`config.mk`:
```
export PLATFORM = asap7
export DESIGN_NAME = spi_peripheral_tx
export DESIGN_NICKNAME = d
export VERILOG_FILES = /design/src/rtl/spi_peripheral_tx.sv
export SDC_FILE = /design/constraint.sdc
export NUM_CORES = 1
export LEC_CHECK = 0
export ABC_AREA = 1
export BUFFER_PORTS_ARGS = -buffer_cell BUFx4_ASAP7_75t_R
export CAP_MARGIN = 5
export CORE_MARGIN = 3
export CORE_UTILIZATION = 25
export CORNER = WC
export DETAILED_ROUTE_END_ITERATION = 8
export SLEW_MARGIN = 10
export SYNTH_ARGS = -nofsm -noshare
export SYNTH_HDL_FRONTEND = slang
export SYNTH_SLANG_ARGS = --single-unit
```
`constraint.sdc`:
```
# times in ps, capacitances in fF
create_clock -name clk -period 427 [get_ports clk]
set_input_delay 21.35 -clock clk [delete_from_list [all_inputs] [get_ports clk]]
set_output_delay 21.35 -clock clk [all_outputs]
set_load 5 [all_outputs]
```
`src/rtl/spi_peripheral_tx.sv`:
```
// SPI peripheral transmitter: small byte FIFO feeding an MSB-first CIPO shifter.
// SCLK and CS are oversampled in the clk domain through 3-flop synchronizers.
module spi_peripheral_tx #(
    parameter bit         CPOL       = 1'b0,
    parameter bit         CPHA       = 1'b0,
    parameter int         FIFO_DEPTH = 4,
    parameter logic [7:0] IDLE_BYTE  = 8'hFF
) (
    input  logic                            clk,
    input  logic                            rst_n,
    input  logic                            SCLK,
    input  logic                            spi_cs_n,
    output logic                            CIPO,
    output logic                            cipo_oe,
    input  logic [7:0]                      tx_data,
    input  logic                            tx_valid,
    output logic                            tx_ready,
    input  logic                            tx_flush,
    output logic [$clog2(FIFO_DEPTH+1)-1:0] fifo_level,
    output logic                            tx_busy,
    output logic                            tx_byte_done,
    output logic                            tx_underrun,
    output logic                            tx_abort
);

    localparam int LW = $clog2(FIFO_DEPTH + 1);
    localparam int PW = $clog2(FIFO_DEPTH);

    typedef enum logic [1:0] {IDLE, LOAD, SHIFT} state_t;

    state_t r_state;
    state_t w_next;

    logic r_sclk_sync_0, r_sclk_sync_1, r_sclk_sync_2;
    logic r_cs_sync_0, r_cs_sync_1, r_cs_sync_2;

    always_ff @(posedge clk or negedge rst_n) begin
        if (!rst_n) begin
            r_sclk_sync_0 <= CPOL;
            r_sclk_sync_1 <= CPOL;
            r_sclk_sync_2 <= CPOL;
            r_cs_sync_0   <= 1'b1;
            r_cs_sync_1   <= 1'b1;
            r_cs_sync_2   <= 1'b1;
        end else begin
            r_sclk_sync_0 <= SCLK;
            r_sclk_sync_1 <= r_sclk_sync_0;
            r_sclk_sync_2 <= r_sclk_sync_1;
            r_cs_sync_0   <= spi_cs_n;
            r_cs_sync_1   <= r_cs_sync_0;
            r_cs_sync_2   <= r_cs_sync_1;
        end
    end

    logic w_lead, w_trail, w_cap, w_launch;

    assign w_lead   = (r_sclk_sync_1 != CPOL) && (r_sclk_sync_2 == CPOL);
    assign w_trail  = (r_sclk_sync_1 == CPOL) && (r_sclk_sync_2 != CPOL);
    assign w_cap    = CPHA ? w_trail : w_lead;
    assign w_launch = CPHA ? w_lead : w_trail;

    logic [7:0]    r_mem [FIFO_DEPTH];
    logic [PW-1:0] r_wr_ptr, r_rd_ptr;
    logic [LW-1:0] r_level;
    logic          w_empty, w_push, w_pop, w_load;

    assign w_empty    = (r_level == '0);
    assign tx_ready   = (r_level < LW'(FIFO_DEPTH));
    assign w_push     = tx_valid && tx_ready;
    assign w_pop      = w_load && !w_empty;
    assign fifo_level = r_level;

    function automatic logic [PW-1:0] ptr_inc(input logic [PW-1:0] p);
        return (p == PW'(FIFO_DEPTH - 1)) ? '0 : p + PW'(1);
    endfunction

    always_ff @(posedge clk or negedge rst_n) begin
        if (!rst_n) begin
            r_wr_ptr <= '0;
            r_rd_ptr <= '0;
            r_level  <= '0;
        end else if (tx_flush) begin
            r_wr_ptr <= '0;
            r_rd_ptr <= '0;
            r_level  <= '0;
        end else begin
            if (w_push) r_wr_ptr <= ptr_inc(r_wr_ptr);
            if (w_pop)  r_rd_ptr <= ptr_inc(r_rd_ptr);
            if (w_push && !w_pop)
                r_level <= r_level + LW'(1);
            else if (!w_push && w_pop)
                r_level <= r_level - LW'(1);
        end
    end

    always_ff @(posedge clk) begin
        if (w_push && !tx_flush) r_mem[r_wr_ptr] <= tx_data;
    end

    logic [7:0] r_shift_reg;
    logic [3:0] r_bit_cnt;
    logic       r_cipo_q;
    logic       r_byte_done, r_underrun, r_abort;
    logic       w_bit_inc, w_done, w_abort, w_launch_do;
    logic [2:0] w_bit_idx;
    logic [7:0] w_byte;

    assign w_bit_idx = 3'd7 - r_bit_cnt[2:0];
    assign w_byte    = w_empty ? IDLE_BYTE : r_mem[r_rd_ptr];

    always_ff @(posedge clk or negedge rst_n) begin
        if (!rst_n) r_state <= IDLE;
        else        r_state <= w_next;
    end

    always_comb begin
        w_next      = r_state;
        w_load      = 1'b0;
        w_bit_inc   = 1'b0;
        w_done      = 1'b0;
        w_abort     = 1'b0;
        w_launch_do = 1'b0;
        if (r_cs_sync_2) begin
            w_next  = IDLE;
            w_abort = (r_state == SHIFT) && (r_bit_cnt != 4'd0);
        end else begin
            unique case (r_state)
                IDLE: w_next = LOAD;
                LOAD: begin
                    w_load = 1'b1;
                    w_next = SHIFT;
                end
                SHIFT: begin
                    if (w_cap) begin
                        w_bit_inc = 1'b1;
                        if (r_bit_cnt == 4'd7) begin
                            w_done = 1'b1;
                            w_next = LOAD;
                        end
                    end
                    // CPHA=0 already presented bit 7 during LOAD
                    if (w_launch && (CPHA || r_bit_cnt != 4'd0))
                        w_launch_do = 1'b1;
                end
                default: w_next = IDLE;
            endcase
        end
    end

    always_ff @(posedge clk or negedge rst_n) begin
        if (!rst_n) begin
            r_shift_reg <= '0;
            r_bit_cnt   <= '0;
            r_cipo_q    <= 1'b0;
            r_byte_done <= 1'b0;
            r_underrun  <= 1'b0;
            r_abort     <= 1'b0;
        end else begin
            r_byte_done <= w_done;
            r_underrun  <= w_load && w_empty;
            r_abort     <= w_abort;
            if (w_load) begin
                r_shift_reg <= w_byte;
                r_bit_cnt   <= '0;
            end else if (w_bit_inc) begin
                r_bit_cnt <= r_bit_cnt + 4'd1;
            end
            if (r_state == IDLE)
                r_cipo_q <= 1'b0;
            else if (w_load && !CPHA)
                r_cipo_q <= w_byte[7];
            else if (w_launch_do)
                r_cipo_q <= r_shift_reg[w_bit_idx];
        end
    end

    assign CIPO         = r_cipo_q;
    assign cipo_oe      = (r_state != IDLE) && !r_cs_sync_2;
    assign tx_busy      = (r_state != IDLE);
    assign tx_byte_done = r_byte_done;
    assign tx_underrun  = r_underrun;
    assign tx_abort     = r_abort;

endmodule

```
`asap7_excerpts/config.mk`:
```
# From asap7/config.mk (excerpt)
# A value set with ?= is a default, which the design's own settings replace.
export DONT_USE_CELLS          = *x1p*_ASAP7* *xp*_ASAP7*
export DONT_USE_CELLS          += SDF* ICG*
export MIN_ROUTING_LAYER       ?= M2
export MIN_CLK_ROUTING_LAYER   ?= M4
export MAX_ROUTING_LAYER       ?= M7
```
`asap7_excerpts/tech.lef`:
```
# From asap7/lef/asap7_tech_1x_201209.lef (excerpt)
LAYER M1
  TYPE ROUTING ;
  DIRECTION VERTICAL ;
  PITCH 0.036 ;
  WIDTH 0.018 ;
END M1
LAYER M2
  TYPE ROUTING ;
  DIRECTION HORIZONTAL ;
  WIDTH 0.018 ;
  PITCH 0.045 0.036 ;
END M2
LAYER M3
  TYPE ROUTING ;
  DIRECTION VERTICAL ;
  PITCH 0.036 ;
  WIDTH 0.018 ;
END M3
LAYER M4
  TYPE ROUTING ;
  DIRECTION HORIZONTAL ;
  PITCH 0.048 ;
  WIDTH 0.024 ;
END M4
LAYER M5
  TYPE ROUTING ;
  DIRECTION VERTICAL ;
  PITCH 0.048 ;
  WIDTH 0.024 ;
END M5
LAYER M6
  TYPE ROUTING ;
  DIRECTION HORIZONTAL ;
  PITCH 0.064 ;
  WIDTH 0.032 ;
END M6
LAYER M7
  TYPE ROUTING ;
  DIRECTION VERTICAL ;
  PITCH 0.064 ;
  WIDTH 0.032 ;
  TYPE ROUTING ;
  DIRECTION VERTICAL ;
END M7
# From asap7/lef/asap7sc7p5t_28_R_1x_220121a.lef (excerpt)
SITE asap7sc7p5t
  CLASS CORE ;
  SIZE 0.054 BY 0.270 ;
END asap7sc7p5t
```
`asap7_excerpts/setRC.tcl`:
```
# From asap7/setRC.tcl (excerpt)
# kohm/um and fF/um, for estimates until the routed wires are extracted.
set_layer_rc -layer M2 -resistance 4.62311E-02 -capacitance 1.84542E-01
set_layer_rc -layer M3 -resistance 3.63251E-02 -capacitance 1.53955E-01
set_layer_rc -layer M4 -resistance 2.03083E-02 -capacitance 1.89434E-01
set_layer_rc -layer M5 -resistance 1.93005E-02 -capacitance 1.71593E-01
set_layer_rc -layer M6 -resistance 1.18619E-02 -capacitance 1.76146E-01
set_layer_rc -layer M7 -resistance 1.25311E-02 -capacitance 1.47030E-01
set_wire_rc -signal -resistance 3.23151E-02 -capacitance 1.73323E-01
set_wire_rc -clock -resistance 5.13971E-02 -capacitance 1.44549E-01
```
`asap7_excerpts/cells.lib`:
```
/* An excerpt, not the whole library; the values are those that the flow read. Cells: for some kinds
   of gate, the type with the most instances after synthesis (run 1). Some cells of the worst setup
   path after synthesis (run 1) are included. Delay tables are given for some arcs of that path, cut
   to the rows and columns near its slews and loads. Where several tables fit an arc's edges, the
   slowest sets its delay; tables that set no delay on this path are left out. Units and nominal
   conditions, the same in each file, are given once. Everything else is left out. */
/* asap7/lib/NLDM/asap7sc7p5t_AO_RVT_SS_nldm_211120.lib.gz */
library (asap7sc7p5t_AO_RVT_SS_nldm_211120) {
  delay_model : table_lookup;
  capacitive_load_unit (1,ff);
  leakage_power_unit : "1pW";
  time_unit : "1ps";
  voltage_unit : "1V";
  input_threshold_pct_fall : 50;
  input_threshold_pct_rise : 50;
  nom_temperature : 100;
  nom_voltage : 0.63;
  output_threshold_pct_fall : 50;
  output_threshold_pct_rise : 50;
  slew_lower_threshold_pct_fall : 10;
  slew_lower_threshold_pct_rise : 10;
  slew_upper_threshold_pct_fall : 90;
  slew_upper_threshold_pct_rise : 90;
  operating_conditions (PVT_0P63V_100C) {
    process : 1;
    temperature : 100;
    voltage : 0.63;
  }
  lu_table_template (delay_template_7x7_x1) {
    variable_1 : input_net_transition;
    variable_2 : total_output_net_capacitance;
  }
  cell (AO21x1_ASAP7_75t_R) {
    area : 0.08748;
    leakage_power () {
      value : 1595.57;
    }
    pin (Y) {
      direction : output;
      function : "(A1 * A2) + (B)";
    }
    pin (A1) {
      direction : input;
      capacitance : 0.514506;
      rise_capacitance : 0.514506;
      fall_capacitance : 0.50706;
    }
    pin (A2) {
      direction : input;
      capacitance : 0.528252;
      rise_capacitance : 0.528014;
      fall_capacitance : 0.528252;
    }
    pin (B) {
      direction : input;
      capacitance : 0.529141;
      rise_capacitance : 0.525341;
      fall_capacitance : 0.529141;
    }
  }
  cell (AOI21x1_ASAP7_75t_R) {
    area : 0.11664;
    pin (Y) {
      direction : output;
      function : "(!A1 * !B) + (!A2 * !B)";
      timing () {
        related_pin : "B";
        timing_sense : negative_unate;
        timing_type : combinational;
        when : "(A1 * !A2)";
        cell_rise (delay_template_7x7_x1) {
          index_1 ("20, 40, 80");
          index_2 ("0.72, 1.44, 2.88");
          values ( \
            "19.4792, 24.1901, 33.5064", \
            "24.5949, 30.3571, 39.7861", \
            "31.1011, 38.696, 51.1951" \
          );
        }
      }
    }
    pin (A1) {
      direction : input;
      capacitance : 1.02945;
      rise_capacitance : 1.02081;
      fall_capacitance : 1.02945;
    }
    pin (A2) {
      direction : input;
      capacitance : 0.885352;
      rise_capacitance : 0.885352;
      fall_capacitance : 0.883103;
    }
    pin (B) {
      direction : input;
      capacitance : 1.06635;
      rise_capacitance : 1.06635;
      fall_capacitance : 1.06424;
    }
  }
}
/* asap7/lib/NLDM/asap7sc7p5t_INVBUF_RVT_SS_nldm_220122.lib.gz */
library (asap7sc7p5t_INVBUF_RVT_SS_nldm_211120) {
  lu_table_template (delay_template_7x7_x1) {
    variable_1 : input_net_transition;
    variable_2 : total_output_net_capacitance;
  }
  cell (BUFx6f_ASAP7_75t_R) {
    area : 0.1458;
    pin (Y) {
      direction : output;
      function : "A";
      timing () {
        related_pin : "A";
        timing_sense : positive_unate;
        timing_type : combinational;
        cell_fall (delay_template_7x7_x1) {
          index_1 ("80, 160");
          index_2 ("5.76, 11.52");
          values ( \
            "49.4843, 55.4354", \
            "63.2342, 69.599" \
          );
        }
      }
    }
    pin (A) {
      direction : input;
      capacitance : 1.11924;
      rise_capacitance : 1.11924;
      fall_capacitance : 1.11802;
    }
  }
  cell (INVx1_ASAP7_75t_R) {
    area : 0.04374;
    leakage_power () {
      value : 707.158;
    }
    pin (Y) {
      direction : output;
      function : "!A";
      timing () {
        related_pin : "A";
        timing_sense : negative_unate;
        timing_type : combinational;
        cell_fall (delay_template_7x7_x1) {
          index_1 ("80, 160");
          index_2 ("0.72, 1.44");
          values ( \
            "24.2246, 32.2549", \
            "32.7812, 43.8698" \
          );
        }
      }
    }
    pin (A) {
      direction : input;
      capacitance : 0.578766;
      rise_capacitance : 0.578766;
      fall_capacitance : 0.578112;
    }
  }
}
/* asap7/lib/NLDM/asap7sc7p5t_OA_RVT_SS_nldm_211120.lib.gz */
library (asap7sc7p5t_OA_RVT_SS_nldm_211120) {
  lu_table_template (delay_template_7x7_x1) {
    variable_1 : input_net_transition;
    variable_2 : total_output_net_capacitance;
  }
  cell (OAI21x1_ASAP7_75t_R) {
    area : 0.11664;
    pin (Y) {
      direction : output;
      function : "(!A1 * !A2) + (!B)";
      timing () {
        related_pin : "A1";
        timing_sense : negative_unate;
        timing_type : combinational;
        cell_fall (delay_template_7x7_x1) {
          index_1 ("10, 20, 40");
          index_2 ("0.72, 1.44");
          values ( \
            "12.0554, 15.3365", \
            "14.4147, 17.9204", \
            "17.9391, 22.0894" \
          );
        }
      }
    }
    pin (A1) {
      direction : input;
      capacitance : 1.02824;
      rise_capacitance : 1.02824;
      fall_capacitance : 1.01848;
    }
    pin (A2) {
      direction : input;
      capacitance : 0.874367;
      rise_capacitance : 0.874367;
      fall_capacitance : 0.872499;
    }
    pin (B) {
      direction : input;
      capacitance : 1.16756;
      rise_capacitance : 1.16664;
      fall_capacitance : 1.16756;
    }
  }
}
/* asap7/lib/NLDM/asap7sc7p5t_SEQ_RVT_SS_nldm_220123.lib */
library (asap7sc7p5t_SEQ_RVT_SS_nldm_220123) {
  lu_table_template (delay_template_7x7) {
    variable_1 : input_net_transition;
    variable_2 : total_output_net_capacitance;
  }
  cell (DFFASRHQNx1_ASAP7_75t_R) {
    area : 0.37908;
    pin (QN) {
      direction : output;
      function : "IQN";
      timing () {
        related_pin : "CLK";
        timing_sense : non_unate;
        timing_type : rising_edge;
        cell_fall (delay_template_7x7) {
          index_1 ("5, 10, 20");
          index_2 ("5.76, 11.52");
          values ( \
            "124.444, 157.11", \
            "126.286, 158.988", \
            "129.978, 162.66" \
          );
        }
      }
    }
    pin (CLK) {
      direction : input;
      capacitance : 0.433982;
      rise_capacitance : 0.433982;
      fall_capacitance : 0.433396;
    }
    pin (D) {
      direction : input;
      capacitance : 0.527811;
      rise_capacitance : 0.527811;
      fall_capacitance : 0.521693;
    }
    pin (RESETN) {
      direction : input;
      capacitance : 0.704025;
      rise_capacitance : 0.704025;
      fall_capacitance : 0.701066;
    }
    pin (SETN) {
      direction : input;
      capacitance : 1.02641;
      rise_capacitance : 1.02641;
      fall_capacitance : 1.0259;
    }
    ff (IQN,IQNN) {
      clear : "!SETN";
      clocked_on : "CLK";
      next_state : "!D";
      preset : "!RESETN";
    }
  }
  cell (DFFHQNx1_ASAP7_75t_R) {
    area : 0.2916;
    leakage_power () {
      value : 3148.24;
    }
    pin (QN) {
      direction : output;
      function : "IQN";
    }
    pin (CLK) {
      direction : input;
      capacitance : 0.446638;
      rise_capacitance : 0.446567;
      fall_capacitance : 0.446638;
    }
    pin (D) {
      direction : input;
      capacitance : 0.524726;
      rise_capacitance : 0.524726;
      fall_capacitance : 0.518657;
    }
    ff (IQN,IQNN) {
      clocked_on : "CLK";
      next_state : "!D";
    }
  }
}
/* asap7/lib/NLDM/asap7sc7p5t_SIMPLE_RVT_SS_nldm_211120.lib.gz */
library (asap7sc7p5t_SIMPLE_RVT_SS_nldm_211120) {
  lu_table_template (delay_template_7x7_x1) {
    variable_1 : input_net_transition;
    variable_2 : total_output_net_capacitance;
  }
  cell (NAND2x1_ASAP7_75t_R) {
    area : 0.08748;
    leakage_power () {
      value : 1019.9;
    }
    pin (Y) {
      direction : output;
      function : "(!A) + (!B)";
    }
    pin (A) {
      direction : input;
      capacitance : 0.924899;
      rise_capacitance : 0.924899;
      fall_capacitance : 0.89242;
    }
    pin (B) {
      direction : input;
      capacitance : 0.924444;
      rise_capacitance : 0.924352;
      fall_capacitance : 0.924444;
    }
  }
  cell (NAND3x1_ASAP7_75t_R) {
    area : 0.16038;
    pin (Y) {
      direction : output;
      function : "(!A) + (!B) + (!C)";
      timing () {
        related_pin : "B";
        timing_sense : negative_unate;
        timing_type : combinational;
        cell_rise (delay_template_7x7_x1) {
          index_1 ("10, 20, 40");
          index_2 ("5.76, 11.52, 23.04");
          values ( \
            "52.361, 89.4912, 163.404", \
            "55.9581, 92.9541, 166.677", \
            "63.1964, 100.179, 174.217" \
          );
        }
      }
    }
    pin (A) {
      direction : input;
      capacitance : 1.2053;
      rise_capacitance : 1.2042;
      fall_capacitance : 1.2053;
    }
    pin (B) {
      direction : input;
      capacitance : 1.17111;
      rise_capacitance : 1.17111;
      fall_capacitance : 1.12726;
    }
    pin (C) {
      direction : input;
      capacitance : 1.11928;
      rise_capacitance : 1.11928;
      fall_capacitance : 1.06684;
    }
  }
  cell (NOR2x1_ASAP7_75t_R) {
    area : 0.08748;
    leakage_power () {
      value : 1352.53;
    }
    pin (Y) {
      direction : output;
      function : "(!A * !B)";
    }
    pin (A) {
      direction : input;
      capacitance : 0.940205;
      rise_capacitance : 0.913092;
      fall_capacitance : 0.940205;
    }
    pin (B) {
      direction : input;
      capacitance : 0.955654;
      rise_capacitance : 0.955654;
      fall_capacitance : 0.953931;
    }
  }
}
```
# --- Use of the excerpt's cells after synthesis (run 1) ---
synth_cell_usage:
  columns: ["lib_cell", "n", "total_area_um2"]
  rows:
  - ["AO21x1", 62, 5.424]
  - ["NOR2x1", 44, 3.849]
  - ["INVx1", 36, 1.575]
  - ["DFFHQNx1", 32, 9.331]
  - ["DFFASRHQNx1", 31, 11.751]
  - ["AOI21x1", 18, 2.100]
  - ["NAND2x1", 15, 1.312]
  - ["OAI21x1", 13, 1.516]
  - ["BUFx6f", 5, 0.729]
  - ["NAND3x1", 4, 0.642]
  - ["types not in the excerpt (17)", 58, 6.678]
  - ["total", 318, 44.906]

# --- Slew, load and delay along the worst setup path after synthesis (run 1) ---
# Ideal clock, no wire load.
synth_path_start:
  kind: "register to register"
  launch_clock_arrival_ps: 0.0
synth_path_arcs:
  columns: ["lib_cell", "pins", "edge_in_out", "input_slew_ps", "fanout", "load_cap_fF", "arc_delay_ps"]
  rows:
  - ["DFFASRHQNx1", "CLK->QN", "rise->fall", 0.0, 2, 6.12, 124.6]
  - ["BUFx6f", "A->Y", "fall->fall", 90.2, 6, 5.90, 51.4]
  - ["NAND3x1", "B->Y", "fall->rise", 20.7, 6, 7.04, 64.4]
  - ["AOI21x1", "A1->Y", "rise->fall", 124.6, 2, 2.63, 49.6]
  - ["FAx1", "CI->CON", "fall->rise", 56.9, 2, 1.69, 56.1]
  - ["INVx1", "A->Y", "rise->fall", 89.5, 1, 1.06, 29.3]
  - ["AOI21x1", "B->Y", "fall->rise", 31.4, 1, 1.03, 24.7]
  - ["OAI21x1", "A1->Y", "rise->fall", 30.2, 1, 0.92, 17.3]
  - ["NAND2x1", "B->Y", "fall->rise", 25.7, 1, 0.53, 17.7]
synth_path_end:
  arrival_time_ps: 435.2
  t_required_ps: 390.9
  setup_slack_ps: -44.3

==> load_flow_metrics.sql, run 1 <==
INSERT INTO impl_metrics (metric_group, metric, value, unit) VALUES
('yosys', 'synth-seq-cells', '63', ''),
('grt', 'global_route_wire_length_before_repair', '1340', 'um'),
('grt', 'grt_pass1_vias', '2719', ''),
('setup_path', 'startpoint_type', 'register', ''),
('timing', 'fmaxAchievable', '2470', 'MHz'),
('power', 'total_power', '0.566', 'mW'),
('yosys', 'yosys-top-cells-area', 'DFFASRHQNx1_ASAP7_75t_R (26%), DFFHQNx1_ASAP7_75t_R (21%), AO21x1_ASAP7_75t_R (12%), NOR2x1_ASAP7_75t_R (8.6%), AOI21x1_ASAP7_75t_R (4.7%)', ''),
('floorplan', 'design.core.area', '173', 'um^2'),
('setup_path', 'cp-end-kind', 'register', ''),
('yosys', 'synth_cells', '318', ''),
('cts', 'numClockSinks', '63', ''),
('cts', 'tritoncts_clock_tree', 'built', ''),
('setup_path', 'slowest_stage', 'DFFASRHQNx1_ASAP7_75t_R', ''),
('yosys', 'synth_top_area_share', '26.2', '%'),
('placement', 'gp_congestion', '0.522', ''),
('setup_path', 'cp_cell_sequence', 'NAND2x2 > NOR2x2 > AOI21x1 > FAx1 > NAND2x1 > NAND2x1', ''),
('layout', 'areaGrowthSynthToFinish', '23.7', '%'),
('layout', 'finish.utilization', '32.1', '%'),
('layout', 'diodes', '0', ''),
('floorplan', 'row_count', '48', ''),
('grt', 'grtUsageTotal', '2.74', '%'),
('timing', 'timing.clock.skew', '6.69', 'ps'),
('yosys', 'dominantRegCellSynth', 'DFFHQNx1_ASAP7_75t_R', ''),
('yosys', 'synth_seq_area_share', '46.9', '%'),
('setup_path', 'worst_r2r_path_cells', '6', ''),
('setup_path', 'worst-endpoint-required', '490', 'ps'),
('yosys', 'yosys.cell_types.count', '27', ''),
('floorplan', 'fp.dieArea', '376', 'um^2'),
('worst_hold_path', 'worst_hold_startpoint', 'tx_valid', ''),
('cts', 'cts.reportedPaths.clkPinSlew', '32', 'ps'),
('floorplan', 'fp.dieW', '19.4', 'um'),
('detailed_routing', 'antenna_left', '0', ''),
('worst_hold_path', 'hold_path_depth', '4', ''),
('layout', 'flip_flop_count_of_the_largest_register_all_copies_and_words_added', '32', ''),
('detailed_routing', 'drt_first_iter_violations', '93', ''),
('cts', 'clockRootBuffer', 'BUFx4_ASAP7_75t_R', ''),
('placement', 'port-buffer-count', '23', ''),
('detailed_routing', 'drt_pass1_iterations', '3', ''),
('timing', 'max-slew-margin-rel', '31.7', '%'),
('floorplan', 'pin_count', '24', ''),
('cts', 'insertion_delay', '91', 'ps'),
('timing', 'worst_hold_check_slack', '11.9', 'ps'),
('detailed_routing', 'drc', '0', ''),
('timing', 'final_max_slew_viol_count', '0', ''),
('setup_path', 'worstReg2RegStart', 'r_state[1]', ''),
('setup_path', 'cp.arrival', '468', 'ps'),
('yosys', 'synth_async_sr_flop_share', '49.2', '%'),
('cts', 'ctsHtreeMaxLevel', '3', ''),
('timing', 'fin_crit_sh', '94.9', '%'),
('yosys', 'synth.largest_area_cell', 'DFFASRHQNx1_ASAP7_75t_R', ''),
('setup_path', 'timing.reg2reg.setup_slack', '22', 'ps'),
('timing', 'setup_tns', '0', 'ps'),
('setup_path', 'path_class', 'reg2reg', ''),
('detailed_routing', 'wl_per_cell', '1.61', 'um'),
('layout', 'final_nets', '428', ''),
('placement', 'place.detailed.hpwl', '589', 'um'),
('yosys', 'netlist_area', '44.9', 'um^2'),
('power', 'pwr_density_cell', '10200', 'nW/um^2'),
('grt', 'grt.overflow.total', '0', ''),
('status', 'status', 'finished, final reports clean', ''),
('job', 'max_cap_viol_count', '0', ''),
('floorplan', 'floorplan.initialDensity', '26.0', '%'),
('worst_hold_path', 'holdPathEnd', 'r_wr_ptr[0]', ''),
('setup_path', 'critical_register_to_register_path_endpoint', 'fifo_level[1]', ''),
('setup_path', 'critPathMostFrequentCell', 'NAND2x1_ASAP7_75t_R', ''),
('placement', 'pre_cts_slack', '-5.90', 'ps'),
('cts', 'cts_made_buffers', '9', ''),
('layout', 'drive_above_1_share', '25.4', '%'),
('setup_path', 'timing.critical_path.slowest_cell_delay', '124', 'ps'),
('power', 'power_leakage', '589', 'nW'),
('setup_path', 'timing.critical_path.fanout_max', '4', '');
-- area by class of cell --
cell class                 instances  area, um^2
tie                               31        1.36
fill                             773         117
tap                               96        2.80
timing repair buffer              70        6.09
inverter                          37        1.63
multi-input combinational        201        20.0
clock inverter                     2       0.175
sequential                        63        21.1
clock buffer                      14        2.38
-- worst max-delay path, delay by kind of cell, from the launching register on --
family	cells	cell delay, ps
compound gates	1	40
fa+ha+maj	1	89
flops	1	124
simple gates	4	125
-- report_power, final --
group | switching, mW | internal (mW) | total (mW) | leakage (nW)
logic | 0.0907 | 0.0916 | 0.183 | 368
clock network | 0.0518 | 0.0901 | 0.142 | 49.3
registers | 0.0384 | 0.203 | 0.241 | 171
total | 0.181 | 0.384 | 0.566 | 589
-- cell families after synthesis --
logic type	synth area share, %
compound gates	23.0
xor+xnor	0.357
fa+ha+maj	0.455
buf+inv	8.77
flops	46.9
other cells	0.0974
simple gates	20.4
-- through the flow --
stage                     cell area (um^2)  cells
after global placement                50.4    465
after global routing                  55.5    514
after detailed placement              50.4    465
after CTS                             55.2    511
after floorplan                       46.3    348
final                                 55.5    514
-- worst max-delay path by stage --
stage	slack, ps	start	endpoint	depth (start not counted)
6_report	22	r_state[1]	fifo_level[1]	6
5_1_grt	9	r_state[1]	fifo_level[1]	6
4_1_cts	11	r_cs_sync_2	fifo_level[2]	8
3_5_place_dp	-6	fifo_level[2]	fifo_level[2]	7
3_3_place_gp	7	fifo_level[2]	fifo_level[2]	7
2_1_floorplan	-10	fifo_level[2]	fifo_level[2]	8
-- layout by cell type, fill, tap and decap left out, types with 3 or more instances in the layout --
cell                      n
DFFASRHQNx1_ASAP7_75t_R  31
NAND3x1_ASAP7_75t_R       3
BUFx6f_ASAP7_75t_R        3
NAND2x2_ASAP7_75t_R       3
AND2x2_ASAP7_75t_R        9
NAND2x1_ASAP7_75t_R      15
AOI21x1_ASAP7_75t_R      18
AOI22x1_ASAP7_75t_R       8
DFFHQNx1_ASAP7_75t_R     32
BUFx2_ASAP7_75t_R        41
OAI21x1_ASAP7_75t_R      13
TIEHIx1_ASAP7_75t_R      31
BUFx4_ASAP7_75t_R        32
NOR2x2_ASAP7_75t_R        3
NOR2x1_ASAP7_75t_R       43
AO21x1_ASAP7_75t_R       62
OR3x1_ASAP7_75t_R         4
AND3x1_ASAP7_75t_R       13
BUFx3_ASAP7_75t_R         4
BUFx24_ASAP7_75t_R        3
INVx1_ASAP7_75t_R        36
-- repair_timing --
item                                    CTS  global route
endpoints found under the setup margin    1             2
hold buffers                             28             2
gates cloned                              0             0
resized for setup                         0             1
endpoints found under the hold margin    71             6
pin swaps                                 0             0
setup buffers                             2             1
-- routing by layer --
layer | global-route usage, % | up-vias | wire length [um]
M7 | 0 | - | 0
M6 | 0 | 0 | 0
M5 | 0.946 | 0 | 30
M4 | 1.28 | 20 | 60
M3 | 5.07 | 87 | 385
M2 | 6.10 | 1579 | 351
M1 | - | 1194 | -
No activity file was read; power rests on OpenSTA's default activity.
==> run 2, diff against run 1 <==
--- a/constraint.sdc
+++ b/constraint.sdc
@@ -4,2 +4,2 @@
 set_output_delay 21.35 -clock clk [all_outputs]
-set_load 5 [all_outputs]
+set_load 10 [all_outputs]
==> run 2 against run 1 <==
  * Wire length shrank 1.5%
  * Die area is the same
  * Worst hold slack gained 1.2 ps
  * Combinational power grew 4%
  * Setup slack gained 6.1 ps
  * Maximum frequency grew 1.5%
  * Cell area shrank 1.2%
  * Final cell count shrank 0.39%
  * Count of clock-buffer cells in the layout is the same
  * First-iteration DRC count shrank 8.6%
  * Flip-flop and latch count is the same
  * Highest routed layer unchanged
  * Via count is essentially flat
  * Critical endpoint unchanged
==> load_flow_metrics.sql, run 2 (same netlist as run 1, synthesis figures left out) <==
INSERT INTO impl_metrics (metric_group, metric, value, unit) VALUES
('cts', 'post_cts_sizing_count', '0', ''),
('placement', 'port-buffer-count', '23', ''),
('floorplan', 'row_count', '48', ''),
('layout', 'drive_above_1_share', '26.0', '%'),
('cts', 'cts_made_buffers', '9', ''),
('layout', 'flip_flop_count_of_the_largest_register_all_copies_and_words_added', '32', ''),
('timing', 'fmaxAchievable', '2510', 'MHz'),
('layout', 'post-route-cell-area', '54.9', 'um^2'),
('timing', 'fin_crit_sh', '93.5', '%'),
('setup_path', 'timing.critical_path.slowest_cell_delay', '127', 'ps'),
('floorplan', 'die_h', '19.4', 'um'),
('placement', 'detailed_place.area', '50.9', 'um^2'),
('placement', 'place.detailed.hpwl', '606', 'um'),
('cts', 'tritoncts_clock_tree', 'built', ''),
('detailed_routing', 'antenna_left', '0', ''),
('setup_path', 'startpoint_type', 'register', ''),
('layout', 'diodes', '0', ''),
('power', 'pwr_density_cell', '9950', 'nW/um^2'),
('power', 'power.share.combinational', '34.8', '%'),
('setup_path', 'cp_top_family', 'flip-flops', ''),
('floorplan', 'pin_count', '24', ''),
('detailed_routing', 'drt_pass1_iterations', '3', ''),
('setup_path', 'cp.arrival', '461', 'ps'),
('timing', 'max-slew-margin-rel', '32.6', '%'),
('cts', 'postCtsSetupRepairBufs', '0', ''),
('grt', 'global_route_wire_length_before_repair', '1320', 'um'),
('power', 'switchingPower', '0.187', 'mW'),
('worst_hold_path', 'holdPathEnd', 'r_rd_ptr[0]', ''),
('floorplan', 'floorplan.initialDensity', '26.0', '%'),
('setup_path', 'timing.critical_path.fanout_max', '5', ''),
('detailed_routing', 'wl_m2', '343', 'um'),
('grt', 'grt_pass1_vias', '2763', ''),
('layout', 'layout_common_cells', 'AO21x1_ASAP7_75t_R (62), BUFx2_ASAP7_75t_R (42), NOR2x1_ASAP7_75t_R (39)', ''),
('timing', 'timing.clock.skew', '6.75', 'ps'),
('detailed_routing', 'detailroute.wirelength.m4', '61', 'um'),
('cts', 'ctsHtreeMaxLevel', '3', ''),
('cts', 'post_cts_hold_buffer_count', '28', ''),
('setup_path', 'cp-end-kind', 'register', ''),
('setup_path', 'critical_register_to_register_path_endpoint', 'fifo_level[1]', ''),
('worst_hold_path', 'min-delay-path-class', 'in2reg', ''),
('timing', 'finalSetupViolations', '0', ''),
('cts', 'cts_buffer_depth', '2', ''),
('power', 'p_sw_share', '34.3', '%'),
('setup_path', 'critPathMostFrequentCell', 'NAND2x1_ASAP7_75t_R', ''),
('placement', 'gp_congestion', '0.512', ''),
('layout', 'n_fill_cell', '770', ''),
('power', 'power_leakage', '572', 'nW'),
('detailed_routing', 'drt_first_iter_violations', '85', ''),
('timing', 'rsz0062_at_grt', 'false', ''),
('floorplan', 'design.core.area', '173', 'um^2'),
('status', 'status', 'finished, final reports clean', ''),
('job', 'max_cap_viol_count', '0', ''),
('layout', 'final-seq-area', '21.1', 'um^2'),
('power', 'clockPowerShare', '20.7', '%'),
('detailed_routing', 'wl_per_cell', '1.59', 'um'),
('floorplan', 'fp.dieArea', '376', 'um^2'),
('detailed_routing', 'drc', '0', ''),
('cts', 'clockRootBuffer', 'BUFx4_ASAP7_75t_R', ''),
('timing', 'timing_worst_slew_pin_value', '216', 'ps'),
('setup_path', 'worstReg2RegStart', 'r_cs_sync_2', ''),
('power', 'max-vdd-ir-drop', '2.34', 'mV'),
('detailed_routing', 'routed_wirelength', '815', 'um'),
('cts', 'insertion_delay', '92', 'ps'),
('setup_path', 'path_class', 'reg2reg', ''),
('cts', 'numClockSinks', '63', ''),
('worst_hold_path', 'worst_hold_startpoint', 'tx_flush', ''),
('setup_path', 'timing.reg2reg.setup_slack', '28', 'ps'),
('detailed_routing', 'route.m3.wl', '381', 'um'),
('timing', 'setup_tns', '0', 'ps'),
('timing', 'fin_hold_viols', '0', ''),
('layout', 'most_common_cell_after_layout_fill_and_taps_aside', 'AO21x1_ASAP7_75t_R', ''),
('layout', 'final_nets', '427', ''),
('layout', 'multi_input_area', '20.3', 'um^2'),
('cts', 'cts.reportedPaths.clkPinSlew', '34', 'ps'),
('setup_path', 'timing.critical_path.buf_inv', '0', ''),
('setup_path', 'worst_r2r_path_cells', '6', ''),
('setup_path', 'cp_cell_sequence', 'NAND2x2 > NOR2x2 > AOI21x1 > FAx1 > NAND2x1 > NAND2x1', ''),
('timing', 'final_max_slew_viol_count', '0', ''),
('detailed_routing', 'detail_route.vias_per_cell', '5.62', ''),
('layout', 'areaGrowthSynthToFinish', '22.3', '%'),
('detailed_routing', 'via_count', '2879', ''),
('power', 'p_seq_share', '44.5', '%'),
('power', 'internal_power', '0.358', 'mW'),
('grt', 'grt_max_degree', '32', ''),
('timing', 'final_period_minus_worst_setup_slack', '399', 'ps'),
('worst_hold_path', 'hold_path_depth', '4', ''),
('floorplan', 'fp.dieW', '19.4', 'um'),
('grt', 'grt.overflow.total', '0', ''),
('setup_path', 'worst-endpoint-required', '489', 'ps'),
('grt', 'grtUsageTotal', '2.72', '%'),
('setup_path', 'slowest_stage', 'DFFASRHQNx1_ASAP7_75t_R', '');
## run 2: metal layers
layer	part of all wire [%]	global-route usage (%)	vias up
M5	3.4	0.977	0
M1	-	-	1191
M4	7.5	1.59	21
M3	47	4.96	79
M2	42	5.80	1588
M6	0	0	0
M7	0	0	-
## run 2: worst max path at each step
stage / from / to / slack, ps / depth (start not counted)
after global routing: r_cs_sync_2 / fifo_level[1] / 7 / 6
after global placement: fifo_level[2] / r_rd_ptr[1] / 32 / 7
after detailed placement: fifo_level[2] / r_rd_ptr[1] / 25 / 7
final: r_cs_sync_2 / fifo_level[1] / 28 / 6
after floorplan: fifo_level[2] / fifo_level[2] / -47 / 8
after CTS: r_cs_sync_2 / fifo_level[1] / 23 / 6
## run 2: power by group through the flow
stage / combinational (mW) / sequential (mW) / clock, mW
after floorplan: 0.163 / 0.245 / 0
after global placement: 0.186 / 0.247 / 0
after detailed placement: 0.188 / 0.248 / 0
after CTS: 0.192 / 0.243 / 0.115
after global routing: 0.201 / 0.246 / 0.119
final: 0.190 / 0.243 / 0.113
## run 2: per-stage QoR
step | power (mW) | cells | util, % | hold WS [ps] | setup WS, ps
floorplan | 0.409 | 348 | - | -21.5 | -47.3
detailed placement | 0.436 | 469 | 29.5 | 40.0 | 25.3
finish | 0.546 | 512 | 31.8 | 13.1 | 27.8
global route | 0.566 | 512 | 31.8 | 8.03 | 7.29
CTS | 0.550 | 512 | 31.8 | 9.12 | 22.9
global placement | 0.433 | 469 | 29.5 | 40.1 | 32.1
## run 2: layout make-up
cell class / instances / area share (%)
Tie cell: 31 / 2.47
Tap cell: 96 / 5.10
Clock inverter: 1 / 0.133
Clock buffer: 14 / 3.40
Timing Repair Buffer: 69 / 10.6
Sequential cell: 63 / 38.4
Inverter: 37 / 2.97
Multi-Input combinational cell: 201 / 36.9
## run 2: worst reg2reg max path, stage by stage, from the launching register on
cell	delay, ps
DFFASRHQNx1_ASAP7_75t_R	127
NAND2x2_ASAP7_75t_R	42
NOR2x2_ASAP7_75t_R	31
AOI21x1_ASAP7_75t_R	39
FAx1_ASAP7_75t_R	86
NAND2x1_ASAP7_75t_R	26
NAND2x1_ASAP7_75t_R	21
==> run 3, diff against run 2 <==
==> constraint.sdc (replaced) <==
# times in ps, capacitances in fF
create_clock -name clk -period 427 [get_ports clk]
set_input_delay 0 -clock clk [delete_from_list [all_inputs] [get_ports clk]]
set_output_delay 0 -clock clk [all_outputs]
set_load 10 [all_outputs]
==> run 3 against run 2 <==
  * Clock power is essentially flat
  * Total power is essentially flat
  * Register-to-register slack is essentially flat
  * Critical path depth is the same
  * Count of clock-buffer cells in the layout is the same
  * Flip-flop and latch count is the same
  * Final cell count grew 0.39%
  * Clock skew is essentially flat
  * Largest power group unchanged
==> load_flow_metrics.sql, run 3 (same netlist as run 1, synthesis figures left out) <==
INSERT INTO impl_metrics (metric_group, metric, value, unit) VALUES
('status', 'status', 'finished, final reports clean', ''),
('placement', 'place.detailed.hpwl', '606', 'um'),
('cts', 'ctsHtreeMaxLevel', '3', ''),
('grt', 'grt_pass1_vias', '2760', ''),
('timing', 'fin_crit_sh', '93.5', '%'),
('detailed_routing', 'via_count', '2905', ''),
('setup_path', 'critical_register_to_register_path_endpoint', 'fifo_level[1]', ''),
('setup_path', 'timing.reg2reg.setup_slack', '28', 'ps'),
('layout', 'flip_flop_count_of_the_largest_register_all_copies_and_words_added', '32', ''),
('cts', 'cts_made_buffers', '9', ''),
('layout', 'layout_common_cells', 'AO21x1_ASAP7_75t_R (62), BUFx2_ASAP7_75t_R (44), NOR2x1_ASAP7_75t_R (39)', ''),
('floorplan', 'pin_count', '24', ''),
('setup_path', 'cp-end-kind', 'register', ''),
('timing', 'rsz0062_at_grt', 'false', ''),
('setup_path', 'timing.critical_path.slowest_cell_delay', '127', 'ps'),
('setup_path', 'timing.critical_path.fanout_max', '5', ''),
('cts', 'cts.reportedPaths.clkPinSlew', '31', 'ps'),
('cts', 'postCtsSetupRepairBufs', '0', ''),
('layout', 'multi_input_area', '20.3', 'um^2'),
('timing', 'timing.clock.skew', '6.79', 'ps'),
('cts', 'cts_buffer_depth', '2', ''),
('detailed_routing', 'antenna_left', '0', ''),
('cts', 'post_cts_sizing_count', '0', ''),
('layout', 'final_nets', '429', ''),
('cts', 'insertion_delay', '92', 'ps'),
('grt', 'grt.overflow.total', '0', ''),
('cts', 'post_cts_hold_buffer_count', '29', ''),
('power', 'total_power', '0.546', 'mW'),
('floorplan', 'design.core.area', '173', 'um^2'),
('power', 'power_leakage', '574', 'nW'),
('setup_path', 'path_class', 'reg2reg', ''),
('setup_path', 'worst_r2r_path_cells', '6', ''),
('cts', 'tritoncts_clock_tree', 'built', ''),
('layout', 'drive_above_1_share', '26.3', '%'),
('timing', 'max-slew-margin-rel', '32.7', '%'),
('timing', 'worst_hold_check_slack', '3.55', 'ps'),
('setup_path', 'worst-endpoint-required', '489', 'ps'),
('power', 'max-vdd-ir-drop', '2.34', 'mV'),
('layout', 'areaGrowthSynthToFinish', '22.6', '%'),
('setup_path', 'timing.critical_path.buf_inv', '0', ''),
('setup_path', 'cp.arrival', '461', 'ps'),
('layout', 'finish.utilization', '31.8', '%'),
('detailed_routing', 'drt_first_iter_violations', '86', ''),
('layout', 'n_fill_cell', '771', ''),
('setup_path', 'timing.critical_path.depth', '6', ''),
('detailed_routing', 'drt_pass1_iterations', '3', ''),
('cts', 'clockRootBuffer', 'BUFx4_ASAP7_75t_R', ''),
('setup_path', 'critPathMostFrequentCell', 'NAND2x1_ASAP7_75t_R', ''),
('detailed_routing', 'routed_wirelength', '815', 'um'),
('setup_path', 'worst_setup_path_startpoint', 'r_cs_sync_2', ''),
('grt', 'grtUsageTotal', '2.72', '%'),
('setup_path', 'cp_cell_sequence', 'NAND2x2 > NOR2x2 > AOI21x1 > FAx1 > NAND2x1 > NAND2x1', ''),
('timing', 'fmaxAchievable', '2500', 'MHz'),
('worst_hold_path', 'min-delay-path-class', 'in2async', ''),
('floorplan', 'fp.dieArea', '376', 'um^2'),
('layout', 'final-seq-area', '21.1', 'um^2'),
('setup_path', 'critical_path.endpoint', 'fifo_level[1]', ''),
('timing', 'final_max_slew_viol_count', '0', ''),
('layout', 'diodes', '0', ''),
('placement', 'gp_congestion', '0.512', ''),
('timing', 'fin_hold_viols', '0', ''),
('layout', 'final_cell_count_no_fill', '514', ''),
('power', 'pwr_density_cell', '9920', 'nW/um^2'),
('floorplan', 'fp.dieW', '19.4', 'um'),
('placement', 'port-buffer-count', '23', ''),
('layout', 'most_common_cell_after_layout_fill_and_taps_aside', 'AO21x1_ASAP7_75t_R', ''),
('cts', 'numClockSinks', '63', ''),
('floorplan', 'floorplan.initialDensity', '26.0', '%'),
('timing', 'timing_worst_slew_pin_value', '215', 'ps'),
('setup_path', 'startpoint_type', 'register', ''),
('setup_path', 'worstReg2RegStart', 'r_cs_sync_2', ''),
('placement', 'dp_cell_count', '469', ''),
('grt', 'global_route_wire_length_before_repair', '1320', 'um'),
('grt', 'grt_max_degree', '32', ''),
('timing', 'finalSetupViolations', '0', ''),
('floorplan', 'die_h', '19.4', 'um'),
('setup_path', 'cp_top_family', 'flip-flops', ''),
('detailed_routing', 'detail_route.vias_per_cell', '5.65', ''),
('detailed_routing', 'wl_per_cell', '1.59', 'um'),
('setup_path', 'slowest_stage', 'DFFASRHQNx1_ASAP7_75t_R', ''),
('timing', 'final_period_minus_worst_setup_slack', '399', 'ps'),
('floorplan', 'row_count', '48', ''),
('detailed_routing', 'drc', '0', ''),
('job', 'max_cap_viol_count', '0', '');
-- run 3: changes by cell type in the layout (fill, tap and decap cells not counted), sizes merged --
cell  before  now
BUF       83   85
-- run 3: stage by stage --
step,worst slack (ps),TNS (ps),area (um^2)
finish,27.8,0,55.1
global route,7.28,0,55.1
CTS,22.8,0,55.0
detailed placement,25.3,0,50.9
global placement,32.1,0,50.9
floorplan,-47.3,-478,46.6
-- run 3: layout make-up --
type | count | area share (%)
Timing Repair Buffer | 71 | 10.9
Multi-Input combinational cell | 201 | 36.8
Tie cell | 31 | 2.46
Clock buffer | 14 | 3.39
Sequential cell | 63 | 38.3
Tap cell | 96 | 5.08
Inverter | 37 | 2.97
Clock inverter | 1 | 0.132
-- run 3: where the power goes --
| part | internal (mW) | leakage (nW) | switching (mW) |
|---|---|---|---|
| Clock | 0.0647 | 34.8 | 0.0483 |
| Sequential | 0.203 | 171 | 0.0400 |
| Combinational | 0.0910 | 368 | 0.0990 |
-- run 3: worst min path at each step --
stage / cells after the start / startpoint / end / slack [ps]
2_1_floorplan: 0 / rst_n / r_cs_sync_0 / -43
4_1_cts: 5 / tx_valid / r_wr_ptr[0] / 0.3
5_1_grt: 4 / tx_data[1] / r_mem[0][1] / 0.9
6_report: 3 / rst_n / tx_abort / 4
3_3_place_gp: 1 / SCLK / r_sclk_sync_0 / 19
3_5_place_dp: 1 / spi_cs_n / r_cs_sync_0 / 19
-- run 3: routing by layer --
| layer | routed length [um] | global-route usage, % |
|---|---|---|
| M7 | 0 | 0 |
| M6 | 0 | 0 |
| M5 | 28 | 0.977 |
| M4 | 61 | 1.59 |
| M3 | 380 | 4.95 |
| M2 | 344 | 5.80 |
-- run 3: worst min-delay path, stage by stage --
cell	delay, ps
BUFx2_ASAP7_75t_R	19
BUFx4_ASAP7_75t_R	31
BUFx2_ASAP7_75t_R	97
